`src/rtl/matmul_seq_ctrl.sv`:
```
// Command sequencer for the systolic matrix-multiply array.
// Each accepted command runs FEED, then FLUSH, then DRAIN (with consumer backpressure), then DONE.
module matmul_seq_ctrl #(
  parameter int unsigned SYS_ARRAY_SIZE = 2,
  parameter int unsigned ADDR_WIDTH     = 64,
  parameter int unsigned FEED_CYCLES    = SYS_ARRAY_SIZE,
  parameter int unsigned PIPE_CYCLES    = 2 * SYS_ARRAY_SIZE - 2,
  parameter int unsigned DRAIN_CYCLES   = 2 * SYS_ARRAY_SIZE,
  localparam int unsigned COUNT_WIDTH   = (FEED_CYCLES > 1) ? $clog2(FEED_CYCLES) : 1,
  localparam int unsigned DCOUNT_WIDTH  = (DRAIN_CYCLES > 1) ? $clog2(DRAIN_CYCLES) : 1,
  localparam int unsigned CTRL_WIDTH    = 2 + 3 * ADDR_WIDTH
) (
  input  logic                    clk_i,
  input  logic                    rst_ni,
  input  logic                    cmd_valid_i,
  output logic                    cmd_ready_o,
  input  logic [ADDR_WIDTH-1:0]   cmd_a_addr_i,
  input  logic [ADDR_WIDTH-1:0]   cmd_b_addr_i,
  input  logic [ADDR_WIDTH-1:0]   cmd_c_addr_i,
  input  logic                    drain_stall_i,
  output logic [CTRL_WIDTH-1:0]   ctrl_o,
  output logic [COUNT_WIDTH-1:0]  feed_count_o,
  output logic                    feed_last_o,
  output logic [DCOUNT_WIDTH-1:0] drain_count_o,
  output logic                    busy_o,
  output logic                    done_o
);

  localparam int unsigned MAX_FP     = (FEED_CYCLES > PIPE_CYCLES) ? FEED_CYCLES : PIPE_CYCLES;
  localparam int unsigned MAX_CYCLES = (MAX_FP > DRAIN_CYCLES) ? MAX_FP : DRAIN_CYCLES;
  localparam int unsigned CNT_W      = $clog2(MAX_CYCLES + 1);

  localparam logic [CNT_W-1:0] FEED_LAST  = CNT_W'(FEED_CYCLES - 1);
  localparam logic [CNT_W-1:0] PIPE_LAST  = (PIPE_CYCLES > 0) ? CNT_W'(PIPE_CYCLES - 1) : '0;
  localparam logic [CNT_W-1:0] DRAIN_LAST = CNT_W'(DRAIN_CYCLES - 1);
  localparam logic [CNT_W-1:0] CNT_ONE    = CNT_W'(1);

  typedef enum logic [2:0] {
    IDLE,
    FEED,
    FLUSH,
    DRAIN,
    DONE
  } state_t;

  state_t                state;
  logic [CNT_W-1:0]      cnt;
  logic [ADDR_WIDTH-1:0] a_addr;
  logic [ADDR_WIDTH-1:0] b_addr;
  logic [ADDR_WIDTH-1:0] c_addr;

  always_ff @(posedge clk_i) begin
    if (!rst_ni) begin
      state  <= IDLE;
      cnt    <= '0;
      a_addr <= '0;
      b_addr <= '0;
      c_addr <= '0;
    end else begin
      case (state)
        IDLE: begin
          if (cmd_valid_i) begin
            a_addr <= cmd_a_addr_i;
            b_addr <= cmd_b_addr_i;
            c_addr <= cmd_c_addr_i;
            cnt    <= '0;
            state  <= FEED;
          end
        end
        FEED: begin
          if (cnt == FEED_LAST) begin
            cnt   <= '0;
            state <= (PIPE_CYCLES == 0) ? DRAIN : FLUSH;
          end else begin
            cnt <= cnt + CNT_ONE;
          end
        end
        FLUSH: begin
          if (cnt == PIPE_LAST) begin
            cnt   <= '0;
            state <= DRAIN;
          end else begin
            cnt <= cnt + CNT_ONE;
          end
        end
        DRAIN: begin
          // A stalled beat holds the index so the consumer sees every beat exactly once.
          if (!drain_stall_i) begin
            if (cnt == DRAIN_LAST) begin
              cnt   <= '0;
              state <= DONE;
            end else begin
              cnt <= cnt + CNT_ONE;
            end
          end
        end
        DONE: begin
          state <= IDLE;
        end
        default: begin
          cnt   <= '0;
          state <= IDLE;
        end
      endcase
    end
  end

  assign cmd_ready_o   = (state == IDLE);
  assign busy_o        = (state != IDLE);
  assign done_o        = (state == DONE);
  assign feed_count_o  = (state == FEED) ? COUNT_WIDTH'(cnt) : '0;
  assign feed_last_o   = (state == FEED) && (cnt == FEED_LAST);
  assign drain_count_o = (state == DRAIN) ? DCOUNT_WIDTH'(cnt) : '0;
  assign ctrl_o        = {(state == FEED), (state == DRAIN) && !drain_stall_i,
                          a_addr, b_addr, c_addr};

endmodule

```
`config.mk`:
```
export PLATFORM = asap7
export DESIGN_NAME = matmul_seq_ctrl
export DESIGN_NICKNAME = d
export VERILOG_FILES = /design/src/rtl/matmul_seq_ctrl.sv
export SDC_FILE = /design/constraint.sdc
export NUM_CORES = 1
export LEC_CHECK = 0
export ABC_AREA = 1
export BUFFER_PORTS_ARGS = -buffer_cell BUFx2_ASAP7_75t_R
export CAP_MARGIN = 20
export CORE_MARGIN = 1
export CORE_UTILIZATION = 45
export CORNER = TC
export DETAILED_ROUTE_END_ITERATION = 12
export GPL_ROUTABILITY_DRIVEN = 0
export PLACE_DENSITY_LB_ADDON = 0.25
export SYNTH_ARGS = -nofsm -noshare
export SYNTH_HDL_FRONTEND = slang
export SYNTH_SLANG_ARGS = --single-unit
export TNS_END_PERCENT = 30
```
`constraint.sdc`:
```
# times in ps, capacitances in fF
create_clock -name clk_i -period 495 [get_ports clk_i]
set_input_delay 99 -clock clk_i [delete_from_list [all_inputs] [get_ports clk_i]]
set_output_delay 99 -clock clk_i [all_outputs]
set_load 0.5 [all_outputs]
```
==> results of run 1 <==
-- sequential cells by signal, summed over array words and instances (netlist names) --
name	flops
state	3
b_addr	64
a_addr	64
cnt	3
c_addr	64
-- synth_stat cells --
master                count
BUFx2_ASAP7_75t_R        45
AO21x1_ASAP7_75t_R        2
AND2x2_ASAP7_75t_R        2
AND4x1_ASAP7_75t_R        1
BUFx3_ASAP7_75t_R         3
NAND2x2_ASAP7_75t_R       2
BUFx4f_ASAP7_75t_R        1
NOR3x1_ASAP7_75t_R        4
XNOR2x2_ASAP7_75t_R       1
NAND2x1_ASAP7_75t_R     198
INVx4_ASAP7_75t_R         1
DFFHQNx1_ASAP7_75t_R    198
BUFx6f_ASAP7_75t_R       12
OA21x2_ASAP7_75t_R        3
AOI21x1_ASAP7_75t_R       7
OA211x2_ASAP7_75t_R     192
BUFx12f_ASAP7_75t_R       7
INVx1_ASAP7_75t_R       202
NAND3x1_ASAP7_75t_R       6
OAI21x1_ASAP7_75t_R       6
AND3x1_ASAP7_75t_R        1
NOR2x1_ASAP7_75t_R       11
NOR2x2_ASAP7_75t_R        1
-- final cells by class --
class	count	area, µm²
fill	1399	107
sequential	198	57.7
multi-input combinational	437	45.2
timing repair buffer	408	30.6
inverter	203	8.92
clock buffer	20	3.76
tap	118	3.44
clock inverter	11	1.69
-- report_power, final --
part           internal [mW]  switching [mW]
registers              0.695          0.0952
clock network          0.172           0.192
logic                  0.376           0.349
total                   1.24           0.636
-- worst max-delay path by stage --
stage	start	end	slack, ps	cells past startpoint
6_report	state[1]	ctrl_o[192]	83	4
3_3_place_gp	state[2]	c_addr[50]	167	5
2_1_floorplan	state[1]	ctrl_o[192]	239	4
3_5_place_dp	state[2]	c_addr[55]	160	5
5_1_grt	state[1]	ctrl_o[192]	69	4
4_1_cts	state[1]	ctrl_o[192]	83	4
-- logic make-up (layout without fill, tap and decap cells) --
family,count (synthesis),count (layout),share of synthesized area [%]
simple gates,226,226,17.4
flops,198,198,48.5
compound gates,210,210,20.5
buf+inv,271,642,13.6
xor+xnor,1,1,0.135
-- stage by stage --
| stage | hold WS [ps] | instance area, µm² | cells |
|---|---|---|---|
| finish | 39.8 | 151 | 1395 |
| global route | 33.4 | 151 | 1395 |
| CTS | 39.9 | 151 | 1395 |
| detailed placement | 82.0 | 146 | 1364 |
| global placement | 82.2 | 146 | 1364 |
| floorplan | 80.7 | 119 | 906 |
-- metal layers --
metal  vias to the layer above  share of wire, %  GRT usage [%]
M1                        3590                 -              -
M5                           0                11           6.33
M3                         626                41           17.4
M6                           0                 0              0
M7                           -                 0              0
M4                         258                12           5.62
M2                        4337                36           21.2
-- critical path, stage by stage, from the launching register on --
cell and delay, ps:
DFFHQNx1_ASAP7_75t_R 86, INVx1_ASAP7_75t_R 36, NAND3x1_ASAP7_75t_R 53, NOR2x1_ASAP7_75t_R 25, BUFx2_ASAP7_75t_R 25
==> summary.md, run 1 <==
| Metric | Value |
|---|---|
| Result of the run | `finished, final reports clean` |
| Gate Count Post-Synth | `906` |
| DRC Markers | `0` |
| Nets | `1461` |
| Reg-to-reg critical path endpoint | `c_addr[51]` |
| Total detailed-routing wirelength | `2840 µm` |
| Kind of critical path | `reg2out` |
| First-pass GRT wire length | `4420 µm` |
| Number of buffers inserted to repair setup after CTS | `0` |
| Post-route antenna net violation count | `0` |
| Syn nets | `1102` |
| Mean post-synth cell area | `0.132 µm²` |
| Share of post-route cells with drive strength above 1 | `50.2%` |
| Mapped Area | `119 µm²` |
| Routed wl M3 | `1170 µm` |
| Area of the core region | `258 µm²` |
| Total number of yosys warnings | `1` |
| Die extent in x | `18.3 µm` |
| Post-synthesis to final-layout area growth | `27.0%` |
| Number of clock buffers inserted by TritonCTS | `17` |
| Worst skew pair latency | `86 ps` |
| Largest net degree at the start of global routing | `72` |
| Count of pins over their slew limit | `0` |
| FP Rows | `59` |
| Worst setup timing slack at the placement stage | `160 ps` |
| Leakage dissipation | `129 nW` |
| Number of maximum-capacitance violations | `0` |
| Leading cell type in the layout, fill and taps excluded | `BUFx2_ASAP7_75t_R` |
| Overall routing resource usage | `10.1%` |
| Skew final | `7.63 ps` |
| M2 Routed Length | `1020 µm` |
| Ant diodes | `0` |
| Clock input transition at the sequential cells of the worst setup and hold paths | `24 ps` |
| Starting DRC count in detailed routing | `309` |
| Area contributors post-synth | `DFFHQNx1_ASAP7_75t_R, OA211x2_ASAP7_75t_R, NAND2x1_ASAP7_75t_R` |
| Post-Route Setup TNS | `0 ps` |
| Actual slew at the worst max-slew pin | `178 ps` |
| Max FO, Critical Path | `7` |
| WL/cell | `2.04 µm` |
| #FFs+latches synth | `198` |
| Total vias in the final route | `8811` |
| Count of instances resized after the clock tree is built | `0` |
| Final Hold Viols | `0` |
| Worst slew slack as a fraction of its limit | `44.5%` |
| Buffers from clock root to sink, at most | `2` |
| End of the worst hold path | `a_addr[57]` |
| Instance count along the most critical hold path | `2` |
| Setup ws final | `83.1 ps` |
| Routed wire length on M4 | `350 µm` |
| Worst vdd rail ir drop | `4720 µV` |
| Cell type with the largest total area after synthesis | `DFFHQNx1_ASAP7_75t_R` |
| Die span in y | `18.3 µm` |
| Most frequent cells in the layout | `BUFx2_ASAP7_75t_R, INVx1_ASAP7_75t_R, NAND2x1_ASAP7_75t_R, DFFHQNx1_ASAP7_75t_R, OA211x2_ASAP7_75t_R` |
| Sinks on Clock Net | `198` |
| Mean number of vias per cell | `6.32` |
| Critical hold path startpoint | `cmd_a_addr_i[57]` |
| Final Setup Violations | `0` |
| Reg-to-reg startpoint | `state[2]` |
| Effective utilization at floorplan | `46.2%` |
| Max Clock Freq | `2.43 GHz` |
| Final Power | `1.88 mW` |
| Sort of element at the start of the critical path | `flop` |
| Worst hold path type | `in2reg` |
| Number of H-tree levels | `4` |
| Overall die area | `334 µm²` |
| Count of TritonRoute iterations in the first routing pass | `4` |
| Unrepaired setup endpoints after global routing | `false` |
| Cts-stage hold buffer count | `0` |
| Power Density | `12400 nW/µm²` |
| Sequential area share after synthesis | `48.5%` |
| Placed wire-length estimate after detailed placement | `2170 µm` |
| Number of library cell types mapped by synthesis | `23` |
| Length in cells of the worst reg-to-reg path | `6` |
| Data arrival time of the critical path | `313 ps` |
| Buffer cell driving the clock tree root | `BUFx4_ASAP7_75t_R` |
| Grt ovf | `0` |
| Final Core Density | `58.7%` |
| Final critical-path share of the clock period | `83.2%` |
| Via count of the first global-routing pass | `8505` |
| Port buffer count | `396` |
| Min Tclk post-route | `412 ps` |
| FF-to-FF setup slack | `139 ps` |
| Worst path required time | `396 ps` |
| Number of top-level pins | `397` |
| Category of the worst setup path capture point | `output pin` |
| Clock tree from TritonCTS | `built` |
| Portion of synthesized cell area occupied by the leading cell type | `48.5%` |
No activity file was read; power rests on OpenSTA's default activity.
==> run 2: changes to the inputs <==
Settings changed: ABC_AREA 1 to 0.
Clock period 495 ps to 380 ps, I/O delays scaled along.
==> run 2 against run 1 <==
- final cell count fell by 0.36%
- clock power grew 34%
- design area about the same
- largest cell class unchanged
==> summary.md, run 2 <==
| Metric | Value |
|---|---|
| Max FO, Critical Path | `67` |
| Final Core Density | `58.9%` |
| DRC Markers | `0` |
| Die extent in x | `18.2 µm` |
| Actual slew at the worst max-slew pin | `248 ps` |
| #FFs+latches synth | `198` |
| First-pass GRT wire length | `4560 µm` |
| Worst hold path type | `in2reg` |
| Post-route antenna net violation count | `0` |
| Max Clock Freq | `2.71 GHz` |
| Sort of element at the start of the critical path | `flop` |
| Skew final | `5.90 ps` |
| Die span in y | `18.2 µm` |
| Worst slew slack as a fraction of its limit | `22.4%` |
| Data arrival time of the critical path | `293 ps` |
| Synth cell count leaders | `INVx1_ASAP7_75t_R, DFFHQNx1_ASAP7_75t_R, AO21x1_ASAP7_75t_R, OA211x2_ASAP7_75t_R, BUFx2_ASAP7_75t_R` |
| Leakage dissipation | `135 nW` |
| Overall routing resource usage | `10.7%` |
| Min Tclk post-route | `369 ps` |
| Asr flop ratio synth | `0%` |
| Mean post-synth cell area | `0.128 µm²` |
| Effective utilization at floorplan | `45.8%` |
| Clock tree from TritonCTS | `built` |
| Largest registers | `a_addr x64, b_addr x64, c_addr x64` |
| Worst skew pair latency | `85 ps` |
| Number of H-tree levels | `4` |
| Worst hold margin | `17.8 ps` |
| Most frequent cells in the layout | `BUFx2_ASAP7_75t_R, INVx1_ASAP7_75t_R, DFFHQNx1_ASAP7_75t_R` |
| Worst path required time | `304 ps` |
| Sequential area share after synthesis | `49.0%` |
| Overall die area | `331 µm²` |
| Sinks on Clock Net | `198` |
| Post-synthesis to final-layout area growth | `28.5%` |
| Number of clock buffers inserted by TritonCTS | `17` |
| Mean number of vias per cell | `6.90` |
| Count of TritonRoute iterations in the first routing pass | `4` |
| Starting DRC count in detailed routing | `295` |
| Placed standard-cell area | `145 µm²` |
| Total vias in the final route | `9585` |
| Category of the worst setup path capture point | `output pin` |
| Nets | `1456` |
| Port buffer count | `396` |
| Leading cell type in the layout, fill and taps excluded | `BUFx2_ASAP7_75t_R` |
| Number of maximum-capacitance violations | `0` |
| Worst setup timing slack at the placement stage | `68.2 ps` |
| Kind of critical path | `reg2out` |
| Portion of synthesized cell area occupied by the leading cell type | `49.0%` |
| Final Setup Violations | `0` |
| Grt ovf | `0` |
| Share of post-route cells with drive strength above 1 | `51.4%` |
| Unrepaired setup endpoints after global routing | `false` |
| Final Hold Viols | `0` |
| Count of pins over their slew limit | `0` |
| Setup ws final | `11.4 ps` |
| Total number of yosys warnings | `1` |
| Mapped Area | `118 µm²` |
| Power Density | `18900 nW/µm²` |
| Worst vdd rail ir drop | `6330 µV` |
| Post-Route Setup TNS | `0 ps` |
| Buffer cell driving the clock tree root | `BUFx4_ASAP7_75t_R` |
| Via count of the first global-routing pass | `9092` |
| Area contributors post-synth | `DFFHQNx1_ASAP7_75t_R, OA211x2_ASAP7_75t_R, AO21x1_ASAP7_75t_R` |
| Result of the run | `finished, final reports clean` |
| Clock input transition at the sequential cells of the worst setup and hold paths | `23 ps` |
| FILL cells | `1410` |
| Final std cell area, no fill | `152 µm²` |
| Largest net degree at the start of global routing | `133` |
| Placed wire-length estimate after detailed placement | `2130 µm` |
| Buffers from clock root to sink, at most | `2` |
| Ant diodes | `0` |
| Syn nets | `1116` |
| Flip-flop cell with the highest count after synthesis | `DFFHQNx1_ASAP7_75t_R` |
| FP Rows | `59` |
| WL/cell | `2.19 µm` |
| Count leader, synth | `INVx1_ASAP7_75t_R` |
| Cell type with the largest total area after synthesis | `DFFHQNx1_ASAP7_75t_R` |
| Area of the core region | `257 µm²` |
| Number of top-level pins | `397` |
| Gate Count Post-Synth | `920` |
| Total detailed-routing wirelength | `3040 µm` |
| Number of library cell types mapped by synthesis | `25` |
| Final critical-path share of the clock period | `97.0%` |
==> run 2: final cells by class <==
cell class,instances,area [µm²],area share [%]
Multi-Input combinational cell,430,43.8,28.9
Sequential cell,198,57.8,38.1
Timing Repair Buffer,411,31.3,20.6
Clock inverter,12,2.67,1.76
Tap cell,118,3.44,2.27
Clock buffer,19,3.69,2.43
Inverter,202,8.85,5.84
==> run 2: repair_timing <==
item,CTS,global route
setup buffers,0,1
hold buffers,0,0
endpoints found under the hold margin,0,0
resized for setup,0,3
setup endpoints to repair,0,2
==> run 2: per-stage QoR <==
step	cells	power (mW)
floorplan	920	2.11
global placement	1358	2.39
detailed placement	1358	2.39
CTS	1389	2.87
global route	1390	2.96
finish	1390	2.86
==> run 2: cells by family (layout without fill, tap and decap cells) <==
family / after synthesis / after routing / synth area share (%)
simple gates: 34 / 34 / 2.65
flops: 198 / 198 / 49.0
compound gates: 394 / 394 / 34.3
fa+ha+maj: 1 / 1 / 0.111
xor+xnor: 1 / 1 / 0.136
buf+inv: 292 / 644 / 13.9
==> run 2: per-layer routing <==
| layer | wire length [µm] | track usage, % |
|---|---|---|
| M7 | 0 | 0 |
| M6 | 0 | 0 |
| M5 | 292 | 6.11 |
| M4 | 411 | 5.63 |
| M3 | 1260 | 18.4 |
| M2 | 1080 | 23.5 |
==> run 2: power by group <==
group	internal, mW	total [mW]	switching (mW)
sequential	0.983	1.04	0.0572
combinational	0.718	1.33	0.613
clock	0.226	0.486	0.261
total	1.93	2.86	0.931
==> run 2: critical path: stages, from the launching register on <==
cell and delay, ps:
DFFHQNx2_ASAP7_75t_R 67, AND3x2_ASAP7_75t_R 39, BUFx10_ASAP7_75t_R 32, INVx2_ASAP7_75t_R 15
BUFx2_ASAP7_75t_R 22
==> run 2: path summary, 6_finish.rpt <==
kind	start	endpoint	slack, ps	depth (start not counted)
setup reg to reg	state[0]	b_addr[10]	30	5
hold reg to reg	state[1]	state[1]	83	2
setup / recovery	state[0]	busy_o	11	4
hold / removal	cmd_a_addr_i[41]	a_addr[41]	18	2
==> run 3: changes to the inputs <==
Settings changed: CAP_MARGIN 20 to not set, MAX_ROUTING_LAYER set to M5.
==> run 3 against run 2 <==
- fmax is 1.2% lower
- critical path depth stayed put
- clock skew is 0.40 ps lower
- setup slack worse by 4.3 ps
- sequential cell count stayed put
- utilization is 0.13 points lower
- sequential power hardly changed
- first-iteration DRC count is 3.1% lower
- sequential share of layout area is 0.084 points higher
- highest routed layer unchanged
==> summary.md, run 3 (same netlist as run 2, synthesis figures left out) <==
| Metric | Value |
|---|---|
| Port buffer count | `396` |
| Combined buffer and inverter count along the critical path | `3` |
| Skew final | `5.50 ps` |
| Worst hold path type | `in2reg` |
| Routed wl M3 | `1270 µm` |
| Sinks on Clock Net | `198` |
| Effective utilization at floorplan | `45.8%` |
| Slowest stage cell on the critical path | `DFFHQNx2_ASAP7_75t_R` |
| Unrepaired setup endpoints after global routing | `false` |
| Min Tclk post-route | `373 ps` |
| Overall routing resource usage | `13.9%` |
| Final Setup Violations | `0` |
| Placed standard-cell area | `145 µm²` |
| Post-Route Setup TNS | `0 ps` |
| Worst slew slack as a fraction of its limit | `4.24%` |
| Die extent in x | `18.2 µm` |
| Category of cells accounting for the largest share of critical-path delay | `buffers and inverters` |
| Instance count along the most critical hold path | `2` |
| Leading cell type in the layout, fill and taps excluded | `BUFx2_ASAP7_75t_R` |
| Share of post-route cells with drive strength above 1 | `51.5%` |
| WL/cell | `2.19 µm` |
| Mean number of vias per cell | `6.93` |
| Max FO, Critical Path | `107` |
| DRC Markers | `0` |
| Routed wire length on M4 | `375 µm` |
| Number of maximum-capacitance violations | `0` |
| Kind of critical path | `reg2out` |
| Most frequent cells in the layout | `BUFx2_ASAP7_75t_R, INVx1_ASAP7_75t_R, DFFHQNx1_ASAP7_75t_R` |
| End of the worst hold path | `c_addr[49]` |
| Leakage dissipation | `134 nW` |
| Ant diodes | `0` |
| Final Hold Viols | `0` |
| Total detailed-routing wirelength | `3050 µm` |
| Overall die area | `331 µm²` |
| Max stage delay on crit path | `66 ps` |
| Result of the run | `finished, final reports clean` |
| Category of the worst setup path capture point | `output pin` |
| Nets | `1456` |
| Total vias in the final route | `9641` |
| Number of H-tree levels | `4` |
| Max Clock Freq | `2.68 GHz` |
| Starting DRC count in detailed routing | `286` |
| Largest registers | `a_addr x64, b_addr x64, c_addr x64` |
| Final std cell area, no fill | `151 µm²` |
| Number of clock buffers inserted by TritonCTS | `17` |
| Worst path required time | `304 ps` |
| Sort of element at the start of the critical path | `flop` |
| Die span in y | `18.2 µm` |
| Final Core Density | `58.8%` |
| Via count of the first global-routing pass | `8885` |
| M2 Routed Length | `1110 µm` |
| Post-route antenna net violation count | `0` |
| Data arrival time of the critical path | `297 ps` |
| Largest net degree at the start of global routing | `108` |
| Count of pins over their slew limit | `0` |
| Actual slew at the worst max-slew pin | `306 ps` |
| Number of top-level pins | `397` |
| Clock input transition at the sequential cells of the worst setup and hold paths | `22 ps` |
| Area of the core region | `257 µm²` |
| Buffers from clock root to sink, at most | `2` |
| FP Rows | `59` |
| Length in cells of the worst reg-to-reg path | `4` |
| Power Density | `18900 nW/µm²` |
| Count of TritonRoute iterations in the first routing pass | `4` |
| Critical hold path startpoint | `cmd_c_addr_i[49]` |
| FF-to-FF setup slack | `50 ps` |
| Worst vdd rail ir drop | `7690 µV` |
| Post-synthesis to final-layout area growth | `28.2%` |
| Worst hold margin | `17.3 ps` |
| Grt ovf | `0` |
| Clock tree from TritonCTS | `built` |
| Sequence of cells on the critical path | `AND3x4 > BUFx24 > INVx2 > BUFx2` |
| Worst skew pair latency | `85 ps` |
| Buffer cell driving the clock tree root | `BUFx4_ASAP7_75t_R` |
| Placed wire-length estimate after detailed placement | `2170 µm` |
| Final critical-path share of the clock period | `98.1%` |
| Reg-to-reg critical path endpoint | `b_addr[3]` |
| Final Power | `2.86 mW` |
| Cts-stage hold buffer count | `0` |
| Reg-to-reg startpoint | `state[0]` |
| First-pass GRT wire length | `4530 µm` |
run 3: changes by cell type in the layout (fill, tap and decap cells not counted), sizes merged:
cell	previous run	this run
INV	208	210
CKINVDC	6	5
run 3: timing repair:
| item | CTS | global route |
|---|---|---|
| gates resized for setup | 1 | 3 |
| endpoints found under the hold margin | 0 | 0 |
| setup buffers | 0 | 1 |
| endpoints found under the setup margin | 2 | 2 |
run 3: through the flow:
stage	worst slack [ps]	cells
after detailed placement	80.1	1358
after CTS	0.790	1390
after global placement	81.1	1358
after global routing	14.0	1391
final	7.04	1391
after floorplan	131	920
run 3: routing by layer:
layer	GRT usage [%]	share of wire (%)	vias to the layer above
M5	5.88	9.7	0
M1	-	-	3765
M6	-	0	0
M2	23.6	36	4873
M3	18.8	42	735
M4	4.90	12	268
M7	-	0	-
run 3: how the worst max path moves through the flow:
stage	start	slack (ps)	depth (start not counted)	end
after floorplan	state[1]	131	6	busy_o
after global placement	state[0]	81	4	busy_o
after detailed placement	state[0]	80	4	busy_o
after CTS	state[0]	0.8	4	busy_o
after global routing	state[0]	14	5	drain_count_o[1]
final	state[0]	7	4	busy_o
run 3: cell type report:
cell class	instances	area, µm²
well taps	118	3.44
clock inverters	13	2.52
multi-input cells	430	43.9
flip-flops and latches	198	57.8
fillers	1443	106
clock buffers	19	3.51
repair buffers	411	31.2
inverters	202	8.85
run 3: power breakdown:
group	switching [mW]	leakage, nW	internal [mW]
Sequential	0.0571	44.8	0.983
Combinational	0.614	82.2	0.731
Clock	0.260	7.27	0.216
